**config.mk**
```make
export PLATFORM = asap7
export DESIGN_NAME = count_sweep_ctrl
export DESIGN_NICKNAME = d
export VERILOG_FILES = /design/src/rtl/count_sweep_ctrl.sv
export SDC_FILE = /design/constraint.sdc
export NUM_CORES = 1
export LEC_CHECK = 0
export ABC_AREA = 1
export BUFFER_PORTS_ARGS = -buffer_cell BUFx2_ASAP7_75t_R
export CELL_PAD_IN_SITES_DETAIL_PLACEMENT = 1
export CELL_PAD_IN_SITES_GLOBAL_PLACEMENT = 1
export CORE_MARGIN = 1.2
export CORE_UTILIZATION = 26
export CORNER = BC
export CTS_CLUSTER_SIZE = 20
export DETAILED_ROUTE_END_ITERATION = 8
export GPL_ROUTABILITY_DRIVEN = 0
export PLACE_DENSITY = 0.55
export SLEW_MARGIN = 5
export SYNTH_ARGS = -nofsm -noshare
export SYNTH_HDL_FRONTEND = slang
export SYNTH_SLANG_ARGS = --single-unit
```
**constraint.sdc**
```tcl
# times in ps, capacitances in fF
create_clock -name clk_i -period 283 [get_ports clk_i]
set_input_delay 28.3 -clock clk_i [delete_from_list [all_inputs] [get_ports clk_i]]
set_output_delay 28.3 -clock clk_i [all_outputs]
set_load 3 [all_outputs]
```
**src/rtl/count_sweep_ctrl.sv**
```systemverilog
// Sequencer that drives a shared up/down counter through repeated 0 -> peak -> 0 sweeps.
// Latency: accepted start to first cnt_en is 2 cycles; each sweep with peak T takes 2T+2 cycles.
// Backpressure: none; start is only taken in IDLE and abort only while busy, otherwise ignored.
module count_sweep_ctrl #(
    parameter int WIDTH = 3,
    parameter int REP_W = 4
) (
    input  logic             clk_i,
    input  logic             reset_i,
    input  logic             start_i,
    input  logic             abort_i,
    input  logic [WIDTH-1:0] target_i,
    input  logic [REP_W-1:0] reps_i,
    input  logic [WIDTH-1:0] count_i,
    output logic             cnt_clr_o,
    output logic             cnt_en_o,
    output logic             cnt_mode_o,
    output logic             busy_o,
    output logic             done_o,
    output logic             aborted_o,
    output logic [REP_W-1:0] sweeps_done_o
);

    typedef enum logic [2:0] {
        S_IDLE   = 3'd0,
        S_CLEAR  = 3'd1,
        S_UP     = 3'd2,
        S_DOWN   = 3'd3,
        S_FINISH = 3'd4
    } state_t;

    state_t             state_q, state_d;
    logic [WIDTH-1:0]   target_q, target_d;
    logic [REP_W-1:0]   reps_q, reps_d;
    logic [REP_W-1:0]   sweeps_q, sweeps_d;
    logic               aborted_q, aborted_d;

    logic               busy_state;
    logic               at_peak;
    logic               at_zero;
    logic [REP_W-1:0]   sweeps_inc;

    // >= rather than == so a counter that somehow overshoots still turns around.
    assign at_peak    = (count_i >= target_q);
    assign at_zero    = (count_i == '0);
    assign sweeps_inc = sweeps_q + REP_W'(1);
    assign busy_state = (state_q == S_CLEAR) || (state_q == S_UP) || (state_q == S_DOWN);

    // Next-state and latched-parameter computation; abort overrides any busy-state transition.
    always_comb begin
        state_d   = state_q;
        target_d  = target_q;
        reps_d    = reps_q;
        sweeps_d  = sweeps_q;
        aborted_d = aborted_q;

        case (state_q)
            S_IDLE: begin
                if (start_i) begin
                    target_d  = target_i;
                    reps_d    = reps_i;
                    sweeps_d  = '0;
                    aborted_d = 1'b0;
                    // A zero peak or zero repeat count has no work: report done at once.
                    if ((target_i == '0) || (reps_i == '0)) begin
                        state_d = S_FINISH;
                    end else begin
                        state_d = S_CLEAR;
                    end
                end
            end
            S_CLEAR: begin
                state_d = S_UP;
            end
            S_UP: begin
                if (at_peak) begin
                    state_d = S_DOWN;
                end
            end
            S_DOWN: begin
                if (at_zero) begin
                    // A sweep completes when the counter is back at zero; this
                    // bookkeeping still happens if abort arrives in the same cycle.
                    sweeps_d = sweeps_inc;
                    if (sweeps_inc == reps_q) begin
                        state_d = S_FINISH;
                    end else begin
                        state_d = S_UP;
                    end
                end
            end
            S_FINISH: begin
                state_d = S_IDLE;
            end
            default: begin
                state_d = S_IDLE;
            end
        endcase

        if (busy_state && abort_i) begin
            state_d   = S_FINISH;
            aborted_d = 1'b1;
        end
    end

    // State and latched-parameter registers with synchronous reset.
    always_ff @(posedge clk_i) begin
        if (reset_i) begin
            state_q   <= S_IDLE;
            target_q  <= '0;
            reps_q    <= '0;
            sweeps_q  <= '0;
            aborted_q <= 1'b0;
        end else begin
            state_q   <= state_d;
            target_q  <= target_d;
            reps_q    <= reps_d;
            sweeps_q  <= sweeps_d;
            aborted_q <= aborted_d;
        end
    end

    // Counter control decode: clear on reset or CLEAR, never step past the peak or below zero,
    // and freeze the counter in the cycle an abort is taken so it keeps its value.
    always_comb begin
        cnt_clr_o  = reset_i || ((state_q == S_CLEAR) && !abort_i);
        cnt_en_o   = 1'b0;
        cnt_mode_o = 1'b0;
        busy_o     = 1'b0;
        done_o     = 1'b0;
        if (!reset_i) begin
            busy_o     = busy_state;
            done_o     = (state_q == S_FINISH);
            cnt_mode_o = (state_q == S_UP);
            if (!abort_i) begin
                cnt_en_o = ((state_q == S_UP) && !at_peak) ||
                           ((state_q == S_DOWN) && !at_zero);
            end
        end
    end

    assign aborted_o     = aborted_q;
    assign sweeps_done_o = sweeps_q;

endmodule

```
==> reports/results.tsv, run 1 <==
metric	value	unit
cp_top_family	simple AND/OR/NAND/NOR gates	
fmax	4420	MHz
endpoint_kind	primary output	
syn_area_per_cell	0.121	um^2
drive_above_1_share	0.370	
wl	343	um
slowest_stage	DFFHQNx1	
maxSlewHeadroom	0.664	
grt.total_usage	0.0404	
crit_start	state_q[2]	
synth_nets	153	
skew	2.32	ps
crit_buf_inv	3	
ir_drop	3.41	mV
slew_violations	0	
dr_wl_m3	165	um
die_w	10.4	um
synth.area.top_cells	DFFHQNx1, NAND2x1, OAI21x1	
die_area	109	um^2
synth_area	16.8	um^2
boundaryPins	24	
power.density	33100	mW/mm^2
first_pass_iters	2	
dp_hpwl	284	um
setup_viol	0	
m4WireLength	17	um
r2r-start	state_q[2]	
synth_seq_cells	15	
clock_path_buffers	2	
cp_common_cell	NOR2x2	
viasPerCell	5.31	
grt-ovfl-total	0	
syn_inst	139	
startpoint_type	flop	
timing.setup.tns	0	ps
status	finished clean	
min_path_type	primary input to flop	
ctsResizeCount	0	
crit_fanout	5	
ant_nets	0	
synth_top_area_share	0.260	
arrival	198	ps
cp_slowest_stage_delay	52	ps
area_delta_synth_final	19.1	%
cp_num_cells	8	
clk_latency	32	ps
final_area	20.1	um^2
drc	0	
grt_max_degree	17	
yosysUniqueCellTypes	29	
min_period	226	ps
endpoint	cnt_en_o	
cts_root_buf	BUFx2	
reg2regPathDepth	8	
routedWlPerCell	1.56	um
rows	29	
crit_path_cell_trace	INVx4 > NOR2x2 > NAND2x2 > NOR2x2 > AOI21x1 > INVx1 > AND3x1 > BUFx2	
p_leak	11.7	nW
layout_commonest_cell	BUFx2	
cts_num_sinks	15	
antennaDiodeCount	0	
grt_first_pass_wirelength	555	um
r2r_slack	100	ps
vias	1169	
cp.required	255	ps
placed_cell_area	19.8	um^2
hold_violations	0	
final_nets	177	
maxCapViolCount	0	
core	62.6	um^2
die_h	10.4	um
rr_endpoint	sweeps_done_o[1]	
cts_buffers	3	
worstMarginPinSlew	107	ps
start_util	0.269	
grt_setup_unrepaired	false	
worstSetupPathType	flop to primary output	
yosysSeqAreaShare	0.260	
drt_iter0_markers	47	
wl_m2	147	um
clk_pin_slew	21	ps
yosysTopAreaCell	DFFHQNx1	
h-tree-depth	1	
cts_tree	built	
yosys_warnings	1	
port_buffers	23	
final_cell_mix	BUFx2, NAND2x1, INVx1	
cts_setup_buffers	0	
fin_crit_sh	0.800	
holdBufCountCts	0	
grt_pass1_vias	1186	
[layer usage]
metal / up-vias / global-route usage / share of wire
M2: 622 / 0.0848 / 0.43
M7: - / 0 / 0
M4: 15 / 0.0150 / 0.050
M3: 39 / 0.0799 / 0.48
M5: 0 / 0.0171 / 0.038
M1: 493 / - / -
M6: 0 / 0 / 0
[worst min-delay path by stage]
stage                        from         to  slack (ps)  cells past startpoint
final                     reset_i  aborted_o           2                      2
after global routing      reset_i  aborted_o           2                      2
after CTS                 reset_i  aborted_o           2                      2
after detailed placement  reset_i  aborted_o          40                      2
after global placement    reset_i  aborted_o          40                      2
after floorplan           reset_i  aborted_o          23                      1
[logic make-up after synthesis]
family / after synthesis / synth area share
AO/OA/AOI/OAI: 33 / 0.220
XOR/XNOR: 3 / 0.0286
flip-flops: 15 / 0.260
buffers and inverters: 26 / 0.0961
AND/OR/NAND/NOR: 62 / 0.396
[report_power, final]
part	switching [mW]	internal, mW
logic	0.246	0.176
clock network	0.0278	0.0189
registers	0.0546	0.141
[cell type report]
cell class	count	area, um^2
clock buffers	4	0.292
fillers	378	42.5
inverters	22	1.18
multi-input cells	98	10.8
flip-flops and latches	15	4.37
well taps	58	1.69
repair buffers	23	1.68
[stage by stage]
step / utilization / hold WS (ps) / power, mW / worst slack, ps / std cells
after floorplan: - / 23.0 / 0.576 / 109 / 139
after global placement: 0.316 / 40.1 / 0.622 / 97.8 / 216
after detailed placement: 0.316 / 40.1 / 0.625 / 94.5 / 216
after CTS: 0.321 / 2.15 / 0.670 / 55.3 / 220
after global routing: 0.321 / 1.78 / 0.691 / 47.3 / 220
final: 0.321 / 2.46 / 0.664 / 56.7 / 220
[cell usage after synthesis (all sizes together)]
| cell | instances |
|---|---|
| AND2 | 3 |
| AND3 | 6 |
| AO21 | 4 |
| AOI21 | 9 |
| BUF | 4 |
| DFFHQN | 15 |
| INV | 22 |
| NAND2 | 29 |
| NAND3 | 3 |
| NOR2 | 16 |
| NOR3 | 2 |
| OA21 | 2 |
| OA211 | 7 |
| OAI21 | 11 |
| OR3 | 1 |
| OR4 | 1 |
| OR5 | 1 |
| XNOR2 | 1 |
| XOR2 | 2 |
[worst register-to-register path, stage by stage (launching register included)]
cell and delay [ps]:
DFFHQNx1 52, INVx4 13, NOR2x2 14, NAND2x2 19, INVx1 17, NOR2x2 11, NOR2x2 19, OA21x2 23
NOR2x2 7
[state kept, by name (all words and copies together) (netlist names)]
| register | flops |
|---|---|
| aborted_o | 1 |
| reps_q | 4 |
| state_q | 3 |
| sweeps_done_o | 4 |
| target_q | 3 |
(Power assumes the default switching activity.)
==> run 2: changes to the inputs <==
- ABC_AREA: 1 -> 0
- PLACE_DENSITY: 0.55 -> 0.58
- clock period: 283 -> 195 ps (I/O delays scaled with it)
==> run 2 against run 1 <==
Synthesized cell count is 15% lower; clock power increased by 44%; clock skew is 0.086 ps lower; critical path type unchanged; power shrank 0.68%; count of clock-buffer cells in the layout is the same; routed wire length grew 3.8%; first-iteration DRC count is 55% lower; sequential share of layout area up 1.2 points; combinational power is 7.6% lower; critical path depth decreased by 2.
==> reports/results.tsv, run 2 <==
metric	value	unit
busiest_layer	M3	
grt_first_pass_wirelength	571	um
slew_violations	0	
worstHoldPathCells	2	
dp_hpwl	287	um
rows	27	
yosysTopAreaCell	DFFHQNx1	
clk_latency	32	ps
min_path_type	primary input to flop	
clock_path_buffers	2	
cts_buffers	3	
synth_nets	132	
cts_tree	built	
startpoint_type	flop	
synthFlopType	DFFHQNx1	
syn_area_per_cell	0.127	um^2
power	0.659	mW
synth_compound_gate_area_share	0.233	
synth_top_area_share	0.293	
synth-xor-area-share	0.0537	
arrival	173	ps
die_area	99.6	um^2
holdBufCountCts	0	
layout_commonest_cell	BUFx2	
wl	356	um
syn_inst	118	
h-tree-depth	1	
maxCapViolCount	0	
skew	2.23	ps
first_pass_iters	2	
final_nets	166	
synth_area	14.9	um^2
viasPerCell	5.99	
area_delta_synth_final	27.9	%
ir_drop	4.27	mV
dp_slack	15.3	ps
yosysUniqueCellTypes	32	
boundaryPins	24	
min_period	192	ps
crit_path_cell_trace	AND2x2 > OR3x1 > AOI211x1 > OAI21x1 > NOR2x1 > BUFx3	
synth_simple_gate_area_share	0.346	
port_buffers	23	
worstMarginPinSlew	56.9	ps
final_cell_mix	BUFx2, INVx1, DFFHQNx1	
cts_root_buf	BUFx2	
yosys_warnings	1	
drive_above_1_share	0.457	
die_w	9.98	um
setup_ws	2.70	ps
synth_seq_cells	15	
grt.total_usage	0.0464	
reg2regPathDepth	6	
grt-ovfl-total	0	
cts_num_sinks	15	
slowest_stage	DFFHQNx1	
ant_nets	0	
synth_comb_area_leader	simple AND/OR/NAND/NOR gates	
gr-usage-m2	0.0942	
use_m3	0.0947	
grt_pass1_vias	1231	
maxSlewHeadroom	0.822	
cp.required	176	ps
fill_cells	341	
setup_viol	0	
p_leak	12.1	nW
ys_top_cells_by_count	DFFHQNx1, INVx1, NAND2x1, OA211x2, OR3x1	
hold_violations	0	
power.density	34500	mW/mm^2
synth-async-reset-ratio	0	
endpoint_kind	primary output	
grt_setup_unrepaired	true	
vias	1227	
grt_max_degree	15	
cp_slowest_stage_delay	47	ps
grtUsagem4	0.0155	
routedWlPerCell	1.74	um
synth_most_common_cell	DFFHQNx1	
core	54.7	um^2
drt_iter0_markers	21	
crit_fanout	4	
clk_pin_slew	21	ps
synthAdderAreaFrac	0	
synth.area.top_cells	DFFHQNx1, OA211x2, NAND2x1	
status	finished clean	
antennaDiodeCount	0	
yosysSeqAreaShare	0.293	
fmax	5200	MHz
worstSetupPathType	flop to primary output	
die_h	9.98	um
fin_crit_sh	0.986	
start_util	0.273	
drc	0	
## run 2: cell families after synthesis
logic type / Yosys count
AO/OA/AOI/OAI: 28
XOR/XNOR: 5
flip-flops: 15
buffers and inverters: 19
AND/OR/NAND/NOR: 51
## run 2: path summary, 6_finish.rpt
check                                 start                to  slack, ps
worst max register to register   state_q[0]  sweeps_done_o[1]          6
worst min-delay path                reset_i  sweeps_done_o[0]          3
worst max-delay path            target_q[2]          cnt_en_o          3
worst min register to register    aborted_o         aborted_o         57
## run 2: area by class of cell
type                       instances  area [um^2]  share of cell area
inverter                          14        0.612              0.0320
sequential                        15         4.39               0.230
tap                               54         1.57              0.0824
multi-input combinational         84         9.52               0.498
timing repair buffer              34         2.73               0.143
clock buffer                       4        0.292              0.0153
## run 2: power breakdown
part / internal (mW) / switching, mW / leakage (nW)
Sequential: 0.171 / 0.0315 / 2.48
Clock: 0.0274 / 0.0397 / 0.174
Combinational: 0.199 / 0.191 / 9.44
## run 2: per-stage QoR
step	instance area [um^2]	util	setup TNS [ps]	hold slack, ps	std cells
after global routing	19.1	0.349	-7.43	3.32	205
after floorplan	14.9	-	0	20.8	118
final	19.1	0.349	0	3.39	205
after global placement	18.2	0.333	0	39.6	195
after CTS	19.0	0.348	0	3.10	205
after detailed placement	18.2	0.333	0	40.1	195
## run 2: per-layer routing
metal  vias to the layer above  wire length, um
M1                         482                -
M2                         660              136
M3                          64              178
M4                          21               24
M5                           0               17
M6                           0                0
M7                           -                0
## run 2: critical path, delay by kind of cell (launching register included)
kind,cells,cell delay [ps]
AND/OR/NAND/NOR,3,51
flip-flops,1,47
AO/OA/AOI/OAI,2,27
buffers and inverters,1,16
## run 2: what timing repair did
action / 4_1_cts / 5_1_grt
pin swaps: 1 / 2
gates resized for setup: 1 / 3
setup buffers: 6 / 0
cloned: 0 / 0
setup endpoints to repair: 1 / 1
